--- src/rtl/cpu_pkg.sv ---
// Shared definitions for the 8-bit processor control path: opcodes, ALU selects,
// sequencer states, instruction field positions and the decoded control word.
package cpu_pkg;

    localparam logic [7:0] OP_LOADI = 8'h00;
    localparam logic [7:0] OP_MOV   = 8'h01;
    localparam logic [7:0] OP_ADD   = 8'h02;
    localparam logic [7:0] OP_SUB   = 8'h03;
    localparam logic [7:0] OP_AND   = 8'h04;
    localparam logic [7:0] OP_OR    = 8'h05;
    localparam logic [7:0] OP_J     = 8'h06;
    localparam logic [7:0] OP_BEQ   = 8'h07;

    localparam logic [2:0] ALU_FWD = 3'b000;
    localparam logic [2:0] ALU_ADD = 3'b001;
    localparam logic [2:0] ALU_AND = 3'b010;
    localparam logic [2:0] ALU_OR  = 3'b011;

    localparam int OPC_MSB  = 31;
    localparam int OPC_LSB  = 24;
    localparam int DST_MSB  = 23;
    localparam int DST_LSB  = 16;
    localparam int SRC1_MSB = 15;
    localparam int SRC1_LSB = 8;
    localparam int SRC2_MSB = 7;
    localparam int SRC2_LSB = 0;

    typedef enum logic [2:0] {
        IDLE   = 3'd0,
        FETCH  = 3'd1,
        DECODE = 3'd2,
        EXEC   = 3'd3,
        WB     = 3'd4
    } state_t;

    typedef struct packed {
        logic [2:0] aluop;
        logic       neg_sel;
        logic       imm_sel;
        logic       reg_write;
        logic       is_jump;
        logic       is_beq;
        logic       illegal;
    } ctrl_t;

    localparam ctrl_t CTRL_NOP = '{
        aluop:     ALU_FWD,
        neg_sel:   1'b0,
        imm_sel:   1'b0,
        reg_write: 1'b0,
        is_jump:   1'b0,
        is_beq:    1'b0,
        illegal:   1'b0
    };

    // A jump always redirects; a beq redirects only when the ALU saw equal operands.
    function automatic logic branch_taken(input ctrl_t c, input logic zero);
        return c.is_jump | (c.is_beq & zero);
    endfunction

endpackage

--- src/rtl/control_unit_instr_decoder.sv ---
// Purely combinational opcode decoder; undefined opcodes decode to a NOP with
// the illegal flag set.
module instr_decoder
    import cpu_pkg::*;
(
    input  logic [7:0] i_opcode,
    output logic [2:0] o_aluop,
    output logic       o_neg_sel,
    output logic       o_imm_sel,
    output logic       o_reg_write,
    output logic       o_is_jump,
    output logic       o_is_beq,
    output logic       o_illegal
);

    ctrl_t w_ctrl;

    always_comb begin
        w_ctrl = CTRL_NOP;
        case (i_opcode)
            OP_LOADI: begin
                w_ctrl.aluop     = ALU_FWD;
                w_ctrl.imm_sel   = 1'b1;
                w_ctrl.reg_write = 1'b1;
            end
            OP_MOV: begin
                w_ctrl.aluop     = ALU_FWD;
                w_ctrl.reg_write = 1'b1;
            end
            OP_ADD: begin
                w_ctrl.aluop     = ALU_ADD;
                w_ctrl.reg_write = 1'b1;
            end
            OP_SUB: begin
                w_ctrl.aluop     = ALU_ADD;
                w_ctrl.neg_sel   = 1'b1;
                w_ctrl.reg_write = 1'b1;
            end
            OP_AND: begin
                w_ctrl.aluop     = ALU_AND;
                w_ctrl.reg_write = 1'b1;
            end
            OP_OR: begin
                w_ctrl.aluop     = ALU_OR;
                w_ctrl.reg_write = 1'b1;
            end
            OP_J: begin
                w_ctrl.aluop     = ALU_FWD;
                w_ctrl.is_jump   = 1'b1;
            end
            OP_BEQ: begin
                w_ctrl.aluop     = ALU_ADD;
                w_ctrl.neg_sel   = 1'b1;
                w_ctrl.is_beq    = 1'b1;
            end
            default: begin
                w_ctrl.illegal   = 1'b1;
            end
        endcase
    end

    assign o_aluop     = w_ctrl.aluop;
    assign o_neg_sel   = w_ctrl.neg_sel;
    assign o_imm_sel   = w_ctrl.imm_sel;
    assign o_reg_write = w_ctrl.reg_write;
    assign o_is_jump   = w_ctrl.is_jump;
    assign o_is_beq    = w_ctrl.is_beq;
    assign o_illegal   = w_ctrl.illegal;

endmodule

--- src/rtl/control_unit.sv ---
// Multi-cycle sequencer (IDLE/FETCH/DECODE/EXEC/WB) driving the ALU and register
// file; every output is a register so nothing glitches into the datapath.
module control_unit
    import cpu_pkg::*;
#(
    parameter int                  PC_WIDTH = 32,
    parameter logic [PC_WIDTH-1:0] RESET_PC = '0,
    parameter int                  REG_AW   = 3
) (
    input  logic                i_clk,
    input  logic                i_reset,
    output logic [PC_WIDTH-1:0] o_pc,
    output logic                o_instr_req,
    input  logic                i_instr_valid,
    input  logic [31:0]         i_instruction,
    output logic [REG_AW-1:0]   o_readreg1,
    output logic [REG_AW-1:0]   o_readreg2,
    output logic [REG_AW-1:0]   o_writereg,
    output logic                o_writeenable,
    output logic [2:0]          o_aluop,
    output logic                o_neg_sel,
    output logic                o_imm_sel,
    output logic [7:0]          o_immediate,
    input  logic                i_zero,
    output logic                o_illegal
);

    localparam logic [PC_WIDTH-1:0] PC_STEP = PC_WIDTH'(32'd4);

    state_t              r_state;
    state_t              w_next_state;
    logic [31:0]         r_ir;
    logic [PC_WIDTH-1:0] r_pc;
    logic [PC_WIDTH-1:0] w_pc_seq;
    logic [PC_WIDTH-1:0] w_pc_next;
    logic [PC_WIDTH-1:0] w_offset;
    ctrl_t               r_ctrl;
    ctrl_t               w_dec;
    logic [REG_AW-1:0]   r_rr1;
    logic [REG_AW-1:0]   r_rr2;
    logic [REG_AW-1:0]   r_wr;
    logic [7:0]          r_imm;
    logic                r_zero;
    logic                r_req;
    logic                r_we;
    logic                r_ill;
    logic                w_unused_src1_hi;

    assign w_unused_src1_hi = ^r_ir[SRC1_MSB:SRC1_LSB+REG_AW];

    instr_decoder u_decoder (
        .i_opcode    (r_ir[OPC_MSB:OPC_LSB]),
        .o_aluop     (w_dec.aluop),
        .o_neg_sel   (w_dec.neg_sel),
        .o_imm_sel   (w_dec.imm_sel),
        .o_reg_write (w_dec.reg_write),
        .o_is_jump   (w_dec.is_jump),
        .o_is_beq    (w_dec.is_beq),
        .o_illegal   (w_dec.illegal)
    );

    always_ff @(posedge i_clk or posedge i_reset) begin
        if (i_reset) begin
            r_state <= IDLE;
        end else begin
            r_state <= w_next_state;
        end
    end

    always_comb begin
        w_next_state = r_state;
        case (r_state)
            IDLE:    w_next_state = FETCH;
            FETCH: begin
                if (i_instr_valid) begin
                    w_next_state = DECODE;
                end else begin
                    w_next_state = FETCH;
                end
            end
            DECODE:  w_next_state = EXEC;
            EXEC:    w_next_state = WB;
            WB:      w_next_state = FETCH;
            default: w_next_state = IDLE;
        endcase
    end

    always_ff @(posedge i_clk or posedge i_reset) begin
        if (i_reset) begin
            r_ir <= 32'h0000_0000;
        end else if (r_state == FETCH && i_instr_valid) begin
            r_ir <= i_instruction;
        end
    end

    // Control word is captured once in DECODE and held through EXEC and WB.
    always_ff @(posedge i_clk or posedge i_reset) begin
        if (i_reset) begin
            r_ctrl <= CTRL_NOP;
            r_rr1  <= '0;
            r_rr2  <= '0;
            r_wr   <= '0;
            r_imm  <= 8'h00;
        end else if (r_state == DECODE) begin
            r_ctrl <= w_dec;
            r_rr1  <= r_ir[SRC1_LSB +: REG_AW];
            r_rr2  <= r_ir[SRC2_LSB +: REG_AW];
            r_wr   <= r_ir[DST_LSB +: REG_AW];
            r_imm  <= r_ir[SRC2_MSB:SRC2_LSB];
        end
    end

    always_ff @(posedge i_clk or posedge i_reset) begin
        if (i_reset) begin
            r_req  <= 1'b0;
            r_we   <= 1'b0;
            r_ill  <= 1'b0;
            r_zero <= 1'b0;
        end else begin
            r_req <= (w_next_state == FETCH);
            r_we  <= (r_state == EXEC) & r_ctrl.reg_write;
            r_ill <= (r_state == EXEC) & r_ctrl.illegal;
            if (r_state == EXEC) begin
                r_zero <= i_zero;
            end
        end
    end

    // Branch offset is a signed word count, so scale by 4 after sign extension.
    always_comb begin
        w_offset = {{(PC_WIDTH-10){r_ir[DST_MSB]}}, r_ir[DST_MSB:DST_LSB], 2'b00};
        w_pc_seq = r_pc + PC_STEP;
        if (branch_taken(r_ctrl, r_zero)) begin
            w_pc_next = w_pc_seq + w_offset;
        end else begin
            w_pc_next = w_pc_seq;
        end
    end

    always_ff @(posedge i_clk or posedge i_reset) begin
        if (i_reset) begin
            r_pc <= RESET_PC;
        end else if (r_state == WB) begin
            r_pc <= w_pc_next;
        end
    end

    assign o_pc          = r_pc;
    assign o_instr_req   = r_req;
    assign o_readreg1    = r_rr1;
    assign o_readreg2    = r_rr2;
    assign o_writereg    = r_wr;
    assign o_writeenable = r_we;
    assign o_aluop       = r_ctrl.aluop;
    assign o_neg_sel     = r_ctrl.neg_sel;
    assign o_imm_sel     = r_ctrl.imm_sel;
    assign o_immediate   = r_imm;
    assign o_illegal     = r_ill;

endmodule

--- config.mk ---
export PLATFORM = ihp-sg13g2
export DESIGN_NAME = control_unit
export DESIGN_NICKNAME = d
export VERILOG_FILES = /design/src/rtl/cpu_pkg.sv /design/src/rtl/control_unit_instr_decoder.sv /design/src/rtl/control_unit.sv
export SDC_FILE = /design/constraint.sdc
export NUM_CORES = 1
export LEC_CHECK = 0
export BUFFER_PORTS_ARGS = -buffer_cell sg13g2_buf_2
export CORE_MARGIN = 20
export CORE_UTILIZATION = 62
export DETAILED_ROUTE_END_ITERATION = 12
export PLACE_DENSITY_LB_ADDON = 0.25
export SYNTH_ARGS = -nofsm -noshare
export SYNTH_HDL_FRONTEND = slang
export SYNTH_SLANG_ARGS = --single-unit
--- constraint.sdc ---
create_clock -name i_clk -period 6.21 [get_ports i_clk]
set_clock_uncertainty 0.15 [all_clocks]
set_input_delay 0.3105 -clock i_clk [delete_from_list [all_inputs] [get_ports i_clk]]
set_output_delay 0.3105 -clock i_clk [all_outputs]
set_load 0.02 [all_outputs]
-- Yosys cells after proc, flatten, opt, wreduce, memory -nomap -nowiden
Cells that the tools add are included.
- mux-type cells: 10
- bitwise gates (word level): 4
- $lt $le $gt $ge: 0
- div/mod/pow operators: 0
- reductions and logical operators: 8
- multipliers: 0
- equality and inequality tests: 12
- shift operators: 0
- add/sub/neg operators: 2
- operators by type and width (cell ; count):
    adder 32 x 3 -> 32 bit (second input constant) ; 1
    adder 32 bit ; 1
    equality test 8 x 3 -> 1 bit (second input constant) ; 4
    two-way mux 32 bit ; 1
    equality test 8 x 2 -> 1 bit (second input constant) ; 2
    case mux 3 bit (4 select lines) ; 1
    equality test 8 x 1 -> 1 bit (second input constant) ; 1
    zero test 8 bit ; 1
    OR reduction 8 bit ; 1
    equality test 3 x 1 -> 1 bit (second input constant) ; 2
    equality test 3 x 2 -> 1 bit (second input constant) ; 2
    two-way mux 1 bit ; 6
    case mux 2 bit (3 select lines) ; 1
    OR reduction 6 bit ; 1
    OR reduction 2 bit ; 2
    bitwise AND 1 bit ; 3
    equality test 3 bit (second input constant) ; 1
    zero test 3 bit ; 1
    OR reduction 3 bit ; 1
    two-way mux 2 bit ; 1
    logical AND 1 bit ; 1
    OR 1 bit ; 1
- word-level logic and storage cells: 54
- bits in latches: 0
- memory bits (read-only): 0
- bits in registers: 97
- bits in writable memories: 0
- memories: 0

-- Depth between registers and ports, before layout
Gate-level depths: netlist of the first run.
- depth after elaboration: 4
- gate-level depth with buffers: 17

-- Cells and area by module
Synthesis of the first run repeated with hierarchy kept, for this count alone.
- cells, all modules: 726
- area total of the unflattened synthesis: 11190.8 um2
- modules (own cells, without submodules) (module ; area an instance (um2) ; times used ; sequential area each (um2) ; cells an instance):
    control_unit ; 11007.6 ; 1 ; 4262.0 ; 708
    instr_decoder ; 183.3 ; 1 ; 0.0 ; 18

-- Least setup slack after synthesis of the first run
Ideal clock, no wire load.
- kind: reg-to-reg
- start point: register r_pc[5] (netlist: o_pc[5])
- end point: register r_pc[28] (netlist: o_pc[28])
- cell stages (with the launch flop): 16
- arrival time: 2024 ps
- setup time: 125 ps
- clock period less this slack: 2299 ps
- path buffers: 3
- required time: 5935 ps
- setup slack: 3911 ps
- path through: dfrbpq_1 -> buf_8 -> and4_1 -> buf_8 -> and4_1 -> buf_8 -> nand3_1 -> a221oi_1 -> o21ai_1 -> nand2_1 -> a21oi_1 -> o21ai_1 -> nand2_2 -> mux2_1 -> mux2_1 -> xnor2_1
- word-level cells in the longest chain between the ends: 3
- ends and longest elaborated chain (item ; RTL line ; RTL):
    from (decl) ; control_unit.sv:33 ; logic [PC_WIDTH-1:0] r_pc;
    from (signal assigned) ; control_unit.sv:144 ; r_pc <= w_pc_next;
    adder 32 x 3 -> 32 bit * ; control_unit.sv:132 ; w_pc_seq = r_pc + PC_STEP;
    adder 32 bit ; control_unit.sv:134 ; w_pc_next = w_pc_seq + w_offset;
    two-way mux 32 bit * ; control_unit.sv:133 ; if (branch_taken(r_ctrl, r_zero)) begin
Every way passes the cells marked *; elsewhere a longest branch is shown, timed or not.
A chain may end at the register's enable or synchronous reset.

-- Final worst setup path of the first run
- start point: register r_pc[3] (netlist: o_pc[3])
- end point: register r_pc[30] (netlist: o_pc[30])
The elaborated chain is that of the path after synthesis.

==> out/summary.txt, run 1 <==
Crit-path max cell delay - 0.35 ns
Clk slew on worst S/H paths - 0.04 ns
Failing checks - max-fanout violations
Post-Syn Instances - 725
First-pass GRT wire length - 35.8 mm
Area Overhead vs Synth - 12.2%
Most frequent cell after synthesis - dfrbpq_1
Avg Vias per Cell - 6.79
Min cycle time layout - 2.86 ns
Die width - 173 um
Htree depth - 4
Max-fanout violation count - 1
Slowest CP cell - nand4_1
CP Launch Type - register
Via count - 5760
Data required time of the critical path - 6.28 ns
Dpl hpwl - 17.3 mm
Slew headroom - 82.4%
Yosys reg bits - 86
CP Depth - 14
Slew Viols, Final - 0
Row cnt - 34
Final Cycle Share - 46.1%
Worst path arrival time - 2.93 ns
Post-synth top area share - 38.5%
Synth area leader - dfrbpq_1
Resized cells post-CTS - 0
Combinational family with the most area after synthesis - simple AND/OR/NAND/NOR gates
Diodes inserted - 0
Synth Area per Inst - 15.1 um^2
Io pins - 93
CTS buffer count - 17
Fin Hold WS - 0.0184 ns
Final wirelength - 23.4 mm
TritonRoute pass-1 iters - 5
Worst Tran Pin Value - 0.441 ns
Setup TNS - 0 ns
Crit Path Class - reg2reg
CP Cell Sequence - buf_1 -> and4_1 -> nand4_1 -> nor2_2 -> buf_1 -> and3_1 -> nand2_1 -> nor2_1 -> o21ai_1 -> nor4_1 -> nand3_1 -> a21oi_1 -> nand3_1 -> nand4_1
Num Clock Sinks - 86
First DRT Iteration DRCs - 422
Ratio of cells with drive above 1 in the final layout - 13.1%
Dpl cell area - 11500 um^2
Nets@finish - 876
CTS tree - done
Drt wl/cell - 27.6 um
Fmax - 0.349 GHz
Worst R2R Setup Slack - 3.35 ns
Die Height - 173 um
All-Layer GR Usage - 9.99%
Tapcells - 0
Core area - 17000 um^2
Worst setup EP type - register
Sequential area share after synthesis - 38.5%
Synth cell types - 37
Post-route cell area - 12300 um^2
Hold Vio Cnt, Final - 0
Die area - 29900 um^2
Longest Clk Path Bufs - 2
Post-synthesis xor/xnor area fraction - 7.42%
Setup repair bufs after CTS - 0
RSZ-0062 raised after global routing - no
Global placer's final weighted congestion - 0.569
Top_reg_cell synth - dfrbpq_1
Starting Density - 64.3%
Congestion Overflow GR - 0
Synth warn - 1
DRC viols - 0
CP max FO - 8
Initial antenna violation count - 0
Largest cells by area after synthesis - dfrbpq_1, mux2_1, xnor2_1, nand2_1, o21ai_1
Max VDD drop - 2.47 mV
Hold path cells - 2
Largest net degree at the start of global routing - 17
Synth Cell Area - 10900 um^2
Post-synthesis mux area share - 8.80%
Compound-cell area share of the yosys netlist - 12.8%
Top cells by count, synth - dfrbpq_1, nand2_1, buf_1, mux2_1, o21ai_1
Pleak - 378 nW
Simple-gate share of the synthesized area - 24.9%
Min-delay worst type - in2reg
CP top delay family - simple AND/OR/NAND/NOR gates
Worst Path Buf+Inv - 2
Pwr per Cell Area - 174 nW/um^2
Outcome - finished, violations left
Setup violations, final - 0
Antenna viol nets, final - 0
Port-buffer cells - 84
Vias in the first global route - 5497
Worst R2R Path Depth - 14
Hold buffer count at CTS - 7
CTS root buf - buf_4
Clock Latency Late Sink - 0.34 ns
Max_cap viols - 0
==> where the power goes <==
part / internal (mW) / switching [mW]
Clock: 0.199 / 0.157
Combinational: 0.313 / 0.365
Sequential: 0.996 / 0.105
==> worst register-to-register path, stage by stage (launching register included) <==
cell      delay (ns)
dfrbpq_1        0.20
buf_1           0.15
and4_1          0.20
nand4_1         0.35
nor2_2          0.27
buf_1           0.21
and3_1          0.19
nand2_1         0.13
nor2_1          0.09
o21ai_1         0.11
nor4_1          0.14
nand3_1         0.17
a21oi_1         0.16
nand3_1         0.15
nand4_1         0.07
==> layer usage <==
layer / track usage, % / wire [um] / up-vias
Metal1: - / - / 2819
Metal2: 25.5 / 12100 / 2676
Metal3: 15.3 / 9990 / 255
Metal4: 0.406 / 1280 / 10
Metal5: 0 / 45 / -
==> final timing paths <==
| path | to | from |
|---|---|---|
| max in group asynchronous | o_pc[24] | i_reset |
| worst max register to register | o_pc[30] | o_pc[3] |
| min in group asynchronous | r_ir[10] | i_reset |
| worst max-delay path | o_pc[30] | o_pc[3] |
| worst min-delay path | r_ir[4] | i_instruction[4] |
| worst min register to register | o_writeenable | r_ctrl[3] |
==> state kept, by name (all words and copies together) (netlist names) <==
signal and count:
r_ctrl 4, o_writereg 3, r_zero 1, o_readreg1 3, o_writeenable 1, o_readreg2 2, o_imm_sel 1, r_state 3
o_aluop 2, r_ir 27, o_instr_req 1, o_neg_sel 1, o_illegal 1, o_pc 30, o_immediate 6
==> layout make-up <==
type                            count  area [um^2]
Sequential cell                    86         4210
Fill cell                         772         4740
Tie cell                            3         21.8
Timing Repair Buffer              171         1590
Multi-Input combinational cell    542         5910
Inverter                           19          103
Clock buffer                       17          392
Clock inverter                     10         54.4
==> through the flow <==
stage / util (%) / setup slack, ns / std cells / total power [mW]
global route: 72.1 / 3.16 / 848 / 2.24
floorplan: - / 3.91 / 727 / 1.60
finish: 72.1 / 3.35 / 848 / 2.13
detailed placement: 67.4 / 3.45 / 799 / 1.76
CTS: 70.7 / 3.41 / 833 / 2.12
global placement: 67.4 / 3.53 / 799 / 1.72
==> cell usage in the layout (no fill, tap or decap), types with 27 or more instances in the layout <==
cell type	n
dfrbpq_1	86
a21oi_1	40
xnor2_1	41
nor2_1	46
o21ai_1	47
inv_1	29
buf_2	84
mux2_1	51
buf_1	65
and2_1	27
nand3_1	33
nand2_1	69
==> logic make-up (layout without fill, tap and decap cells) <==
kind of cell,after synthesis,after routing
buffers and inverters,96,217
AOI/OAI and AO/OA,136,136
and+or+nand+nor,298,298
other,1,3
muxes,52,52
xor gates and xnor gates,56,56
DFF,86,86
Power figures use the tool's default switching activity.
==> inputs of run 2 (changes only) <==
--- a/config.mk
+++ b/config.mk
@@ -7,7 +7,7 @@
 export LEC_CHECK = 0
 export BUFFER_PORTS_ARGS = -buffer_cell sg13g2_buf_2
 export CORE_MARGIN = 20
-export CORE_UTILIZATION = 62
+export CORE_UTILIZATION = 59
 export DETAILED_ROUTE_END_ITERATION = 12
 export PLACE_DENSITY_LB_ADDON = 0.25
 export SYNTH_ARGS = -nofsm -noshare
==> constraint.sdc (replaced) <==
create_clock -name i_clk -period 2.7 [get_ports i_clk]
set_clock_uncertainty 0.15 [all_clocks]
set_input_delay 0.135 -clock i_clk [delete_from_list [all_inputs] [get_ports i_clk]]
set_output_delay 0.135 -clock i_clk [all_outputs]
set_load 0.02 [all_outputs]
==> run 2 against run 1 <==
Against the previous run: the run still ends with max-fanout violations unresolved; die area grew 3.9%; global-route usage grew 0.22 points; clock power grew 130%; hold slack gained 0.12 ns; sequential power grew 130%; register-to-register slack lost 3.2 ns; power grew 130%; worst setup slack lost 3.2 ns; wire length grew 0.52%; non-clock buffer count grew 16; largest cell class unchanged; largest power group unchanged.
==> out/summary.txt, run 2 (synthesis results as in run 1) <==
Outcome - finished, violations left
Failing checks - max-fanout violations
Setup violations, final - 0
Worst R2R Setup Slack - 0.15 ns
Dpl hpwl - 17.1 mm
Reg2Reg Capture Point - o_pc[28]
Setup TNS - 0 ns
CP Launch Type - register
Worst Tran Pin Value - 0.399 ns
All-Layer GR Usage - 10.2%
Port-buffer cells - 84
Initial antenna violation count - 0
Htree depth - 4
Avg Vias per Cell - 6.69
Min-delay worst type - reg2reg
Diodes inserted - 0
Hold path cells - 2
Commonest non-fill, non-tap cell in the layout - buf_2
Post-route setup slack - 0.145 ns
Final wirelength - 23.5 mm
Total power - 4.94 mW
Max VDD drop - 12.0 mV
Row cnt - 35
Die area - 31100 um^2
R2R Path Start - o_pc[4]
Slew Viols, Final - 0
CTS buffer count - 17
Max FFs per register - 30
Core area - 18000 um^2
Worst path arrival time - 2.62 ns
Ratio of cells with drive above 1 in the final layout - 13.7%
P_int - 3.48 mW
Largest net degree at the start of global routing - 17
Longest Clk Path Bufs - 2
P_sw - 1.46 mW
Starting Density - 60.9%
Final Cycle Share - 94.6%
Hold Vio Cnt, Final - 0
Clock Latency Late Sink - 0.33 ns
Reg power frac - 51.3%
Sw frac - 29.5%
Worst R2R Path Depth - 12
Io pins - 93
Startpoint of the worst hold path - o_neg_sel
Global placer's final weighted congestion - 0.580
Num Clock Sinks - 86
Data required time of the critical path - 2.76 ns
DP Worst Slack - 0.154 ns
First-pass GRT wire length - 37.3 mm
Area Overhead vs Synth - 14.3%
Nets@finish - 892
CTS tree - done
Congestion Overflow GR - 0
Clock Power Share - 16.4%
Max-fanout violation count - 1
Worst Hold End - o_neg_sel
Worst setup EP type - register
DRC viols - 0
Antenna viol nets, final - 0
Tapcells - 0
Comb pwr share - 32.3%
Die Height - 176 um
RSZ-0062 raised after global routing - no
Via count - 5780
TritonRoute pass-1 iters - 4
Commonest non-fill, non-tap cells in the layout - buf_2, dfrbpq_1, buf_1
Vias in the first global route - 5652
Drt wl/cell - 27.2 um
CP max FO - 8
Pleak - 423 nW
CTS root buf - buf_4
Fillers - 846
Pwr per Cell Area - 395 nW/um^2
Die width - 176 um
Slew headroom - 84.1%
Clk slew on worst S/H paths - 0.04 ns
Crit Path Class - reg2reg
Min cycle time layout - 2.55 ns
First DRT Iteration DRCs - 358
Max_cap viols - 0
Fmax - 0.391 GHz
[run 2: worst max-delay path, stage by stage (launching register included)]
cell	delay (ns)
dfrbpq_1	0.26
and4_1	0.24
and4_1	0.26
nand3_1	0.21
a221oi_1	0.22
o21ai_1	0.14
nand2b_2	0.04
o21ai_1	0.10
o21ai_1	0.25
nand2_2	0.11
mux2_1	0.18
mux2_1	0.18
xnor2_1	0.09
[run 2: area by class of cell]
cell class	count	area, um^2	area share, %
clock buffers	17	392	3.13
clock inverters	10	54.4	0.435
inverters	19	103	0.827
multi-input cells	542	5940	47.5
flip-flops and latches	86	4210	33.7
tie cells	3	21.8	0.174
repair buffers	187	1790	14.3
[run 2: timing repair]
action / in CTS / in global routing
hold buffers: 30 / 0
setup buffers: 0 / 4
setup endpoints to repair: 0 / 11
endpoints found under the hold margin: 33 / 0
resized for setup: 0 / 5
[run 2: layer usage]
metal   global-route usage [%]  vias up  wire, um
Metal1                       -     2842         -
Metal3                    15.3      233     10100
Metal4                   0.308        0      1060
Metal2                    26.7     2705     12300
Metal5                       0        -         0
[run 2: worst max-delay path by stage]
stage	endpoint	slack, ns	depth (start not counted)	startpoint
floorplan	o_pc[28]	0.40	15	o_pc[5]
global placement	o_pc[23]	0.21	13	o_pc[2]
detailed placement	o_pc[28]	0.15	12	o_pc[5]
CTS	o_pc[30]	0.13	13	o_pc[4]
global route	o_pc[28]	0.004	12	o_pc[4]
finish	o_pc[28]	0.15	12	o_pc[4]
[run 2: power by group through the flow]
stage / Combinational (mW) / Clock [mW] / Sequential (mW)
after global routing: 1.72 / 0.875 / 2.57
after global placement: 1.47 / 0 / 2.52
after floorplan: 1.15 / 0 / 2.53
final: 1.59 / 0.812 / 2.53
after detailed placement: 1.52 / 0 / 2.54
after CTS: 1.55 / 0.831 / 2.52
[run 2: stage by stage]
| stage | hold slack [ns] | instance area (um^2) | utilization, % | instances |
|---|---|---|---|---|
| detailed placement | 0.121 | 11500 | 64.0 | 803 |
| floorplan | 0.104 | 11000 | - | 727 |
| CTS | 0.132 | 12400 | 69.3 | 860 |
| finish | 0.135 | 12500 | 69.6 | 864 |
| global route | 0.162 | 12500 | 69.6 | 864 |
| global placement | 0.122 | 11500 | 64.0 | 803 |
==> inputs of run 3 (changes only) <==
--- a/config.mk
+++ b/config.mk
@@ -5,10 +5,12 @@
 export SDC_FILE = /design/constraint.sdc
 export NUM_CORES = 1
 export LEC_CHECK = 0
+export ABC_AREA = 1
 export BUFFER_PORTS_ARGS = -buffer_cell sg13g2_buf_2
 export CORE_MARGIN = 20
-export CORE_UTILIZATION = 59
+export CORE_UTILIZATION = 57
 export DETAILED_ROUTE_END_ITERATION = 12
+export HOLD_SLACK_MARGIN = 0.15
 export PLACE_DENSITY_LB_ADDON = 0.25
 export SYNTH_ARGS = -nofsm -noshare
 export SYNTH_HDL_FRONTEND = slang
==> run 3 against run 2 <==
Against the previous run: the run ends with max-fanout violations, negative setup slack unresolved; combinational power up 130%; largest power group is now combinational logic; count of clock-buffer cells in the layout unchanged; worst setup slack got worse by 0.72 ns; synthesized cell count down 12%; cell area increased by 2.2%.
==> out/summary.txt, run 3 <==
Outcome - finished, violations left
Failing checks - max-fanout violations, negative setup slack
First-pass GRT wire length - 34.0 mm
Max_cap viols - 0
Largest net degree at the start of global routing - 17
Vias in the first global route - 5261
Highest routed metal layer - Metal5
Hold Vio Cnt, Final - 0
Crit-path most repeated cell - nand2_2
Clk slew on worst S/H paths - 0.04 ns
CTS buffer count - 17
Most frequent cell after synthesis - nor2_1
Row cnt - 33
Die area - 28300 um^2
Slew Viols, Final - 0
Synth cell types - 28
Area Overhead vs Synth - 36.6%
Yosys reg bits - 86
Min-delay worst type - reg2reg
Htree depth - 4
Via count - 5516
Pwr per Cell Area - 550 nW/um^2
Placed Cells - 861
Worst path arrival time - 3.33 ns
Drt wl/cell - 22.4 um
Antenna viol nets, final - 0
Data required time of the critical path - 2.76 ns
CP max FO - 3
Slowest CP cell - nand4_1
Slew headroom - 83.0%
Post-route cell area - 12800 um^2
Ratio of cells with drive above 1 in the final layout - 18.9%
Post-synthesis xor/xnor area fraction - 10.5%
Combinational family with the most area after synthesis - simple AND/OR/NAND/NOR gates
Top cells by count, synth - nor2_1, dfrbpq_1, inv_1
WL Metal3 - 8.22 mm
Port-buffer cells - 84
Core area - 15900 um^2
Longest Clk Path Bufs - 2
Final Cycle Share - 121%
DRT Metal2 WL - 12.3 mm
Dpl hpwl - 15.1 mm
Post-synthesis mux area share - 4.46%
All-Layer GR Usage - 10.3%
Compound-cell area share of the yosys netlist - 11.7%
Tapcells - 0
Top_reg_cell synth - dfrbpq_1
Starting Density - 58.8%
Die Height - 168 um
Crit Path Class - reg2reg
Dpl cell area - 11100 um^2
TritonRoute pass-1 iters - 4
Global placer's final weighted congestion - 0.540
Commonest non-fill, non-tap cells in the layout - buf_1, buf_2, dfrbpq_1
Worst Tran Pin Value - 0.426 ns
Congestion Overflow GR - 0
Nets@finish - 1011
Setup TNS - -3.63 ns
Synth Cell Area - 9360 um^2
Finished Layout Cells - 983
Diodes inserted - 0
Max VDD drop - 9.51 mV
Synth warn - 1
Io pins - 93
Avg Vias per Cell - 5.61
Pleak - 302 nW
CTS root buf - buf_4
Sequential area share after synthesis - 45.0%
Fillers - 620
Worst setup EP type - register
Fin Hold WS - 0.144 ns
Max FFs per register - 30
Final Util - 80.3%
Commonest non-fill, non-tap cell in the layout - buf_1
Final wirelength - 22.0 mm
Setup violations, final - 12
Simple-gate share of the synthesized area - 20.2%
CP Launch Type - register
DRC viols - 0
Post-route setup slack - -0.571 ns
RSZ-0062 raised after global routing - yes
Post-Syn Instances - 639
Crit-path max cell delay - 0.20 ns
Die width - 168 um
Initial antenna violation count - 0
Clock Latency Late Sink - 0.34 ns
Max-fanout violation count - 1
Synth Area per Inst - 14.7 um^2
Num Clock Sinks - 86
First DRT Iteration DRCs - 410
Synth area leader - dfrbpq_1
Fmax - 0.306 GHz
CTS tree - done
Post-synth top area share - 45.0%
Largest cells by area after synthesis - dfrbpq_1, xnor2_1, nor2_1, o21ai_1, a21oi_1
Metal4 wire len - 1.43 mm
Min cycle time layout - 3.27 ns
-- run 3: cell families (layout without fill, tap and decap cells) --
group	after synthesis	in the layout
AOI/OAI and AO/OA	120	120
xor gates and xnor gates	68	68
buffers and inverters	111	453
DFF	86	86
muxes	23	23
other	1	3
and+or+nand+nor	230	230
-- run 3: critical path: cells and delay by family (launching register included) --
kind | cells | cell delay, ns
flops | 1 | 0.19
buf+inv | 3 | 0.19
xor+xnor | 1 | 0.11
simple gates | 28 | 2.49
-- run 3: cell type report --
class / count / area [um^2] / area share (%)
clock inverter: 10 / 54.4 / 0.426
sequential: 86 / 4220 / 33.0
multi-input combinational: 441 / 4540 / 35.5
clock buffer: 17 / 392 / 3.07
timing repair buffer: 348 / 3120 / 24.4
inverter: 78 / 445 / 3.48
tie: 3 / 21.8 / 0.170
-- run 3: final timing paths --
path,start,endpoint,slack [ns],depth (start not counted)
max,o_pc[3],o_pc[31],-0.57,32
min,r_ctrl[1],r_ctrl[1],0.14,2
max reg2reg,o_pc[3],o_pc[31],-0.57,32
min reg2reg,r_ctrl[1],r_ctrl[1],0.14,2
max in group asynchronous,i_reset,o_readreg2[1],1.31,6
min in group asynchronous,i_reset,r_state[1],0.36,3
-- run 3: layer usage --
layer / up-vias / track usage, %
Metal2: 2480 / 29.5
Metal5: - / 0
Metal3: 253 / 13.7
Metal1: 2781 / -
Metal4: 2 / 0.0967
-- run 3: what timing repair did --
| action | in CTS | in global routing |
|---|---|---|
| setup buffers | 55 | 21 |
| endpoints found under the setup margin | 9 | 13 |
| hold buffers | 44 | 0 |
| resized for setup | 20 | 35 |
| hold endpoints to repair | 46 | 0 |
| gates cloned | 0 | 0 |
| pin swaps | 15 | 28 |
-- run 3: where the power goes --
part / internal [mW] / switching, mW
registers: 2.44 / 0.205
clock network: 0.458 / 0.342
logic: 1.62 / 1.96
-- run 3: stage by stage --
stage          power (mW)  setup slack (ns)
6_report             7.03            -0.571
5_1_grt              7.45            -0.815
4_1_cts              6.76            -0.394
3_5_place_dp         5.61            -0.440
3_3_place_gp         5.45            -0.224
2_1_floorplan        4.55            -0.487
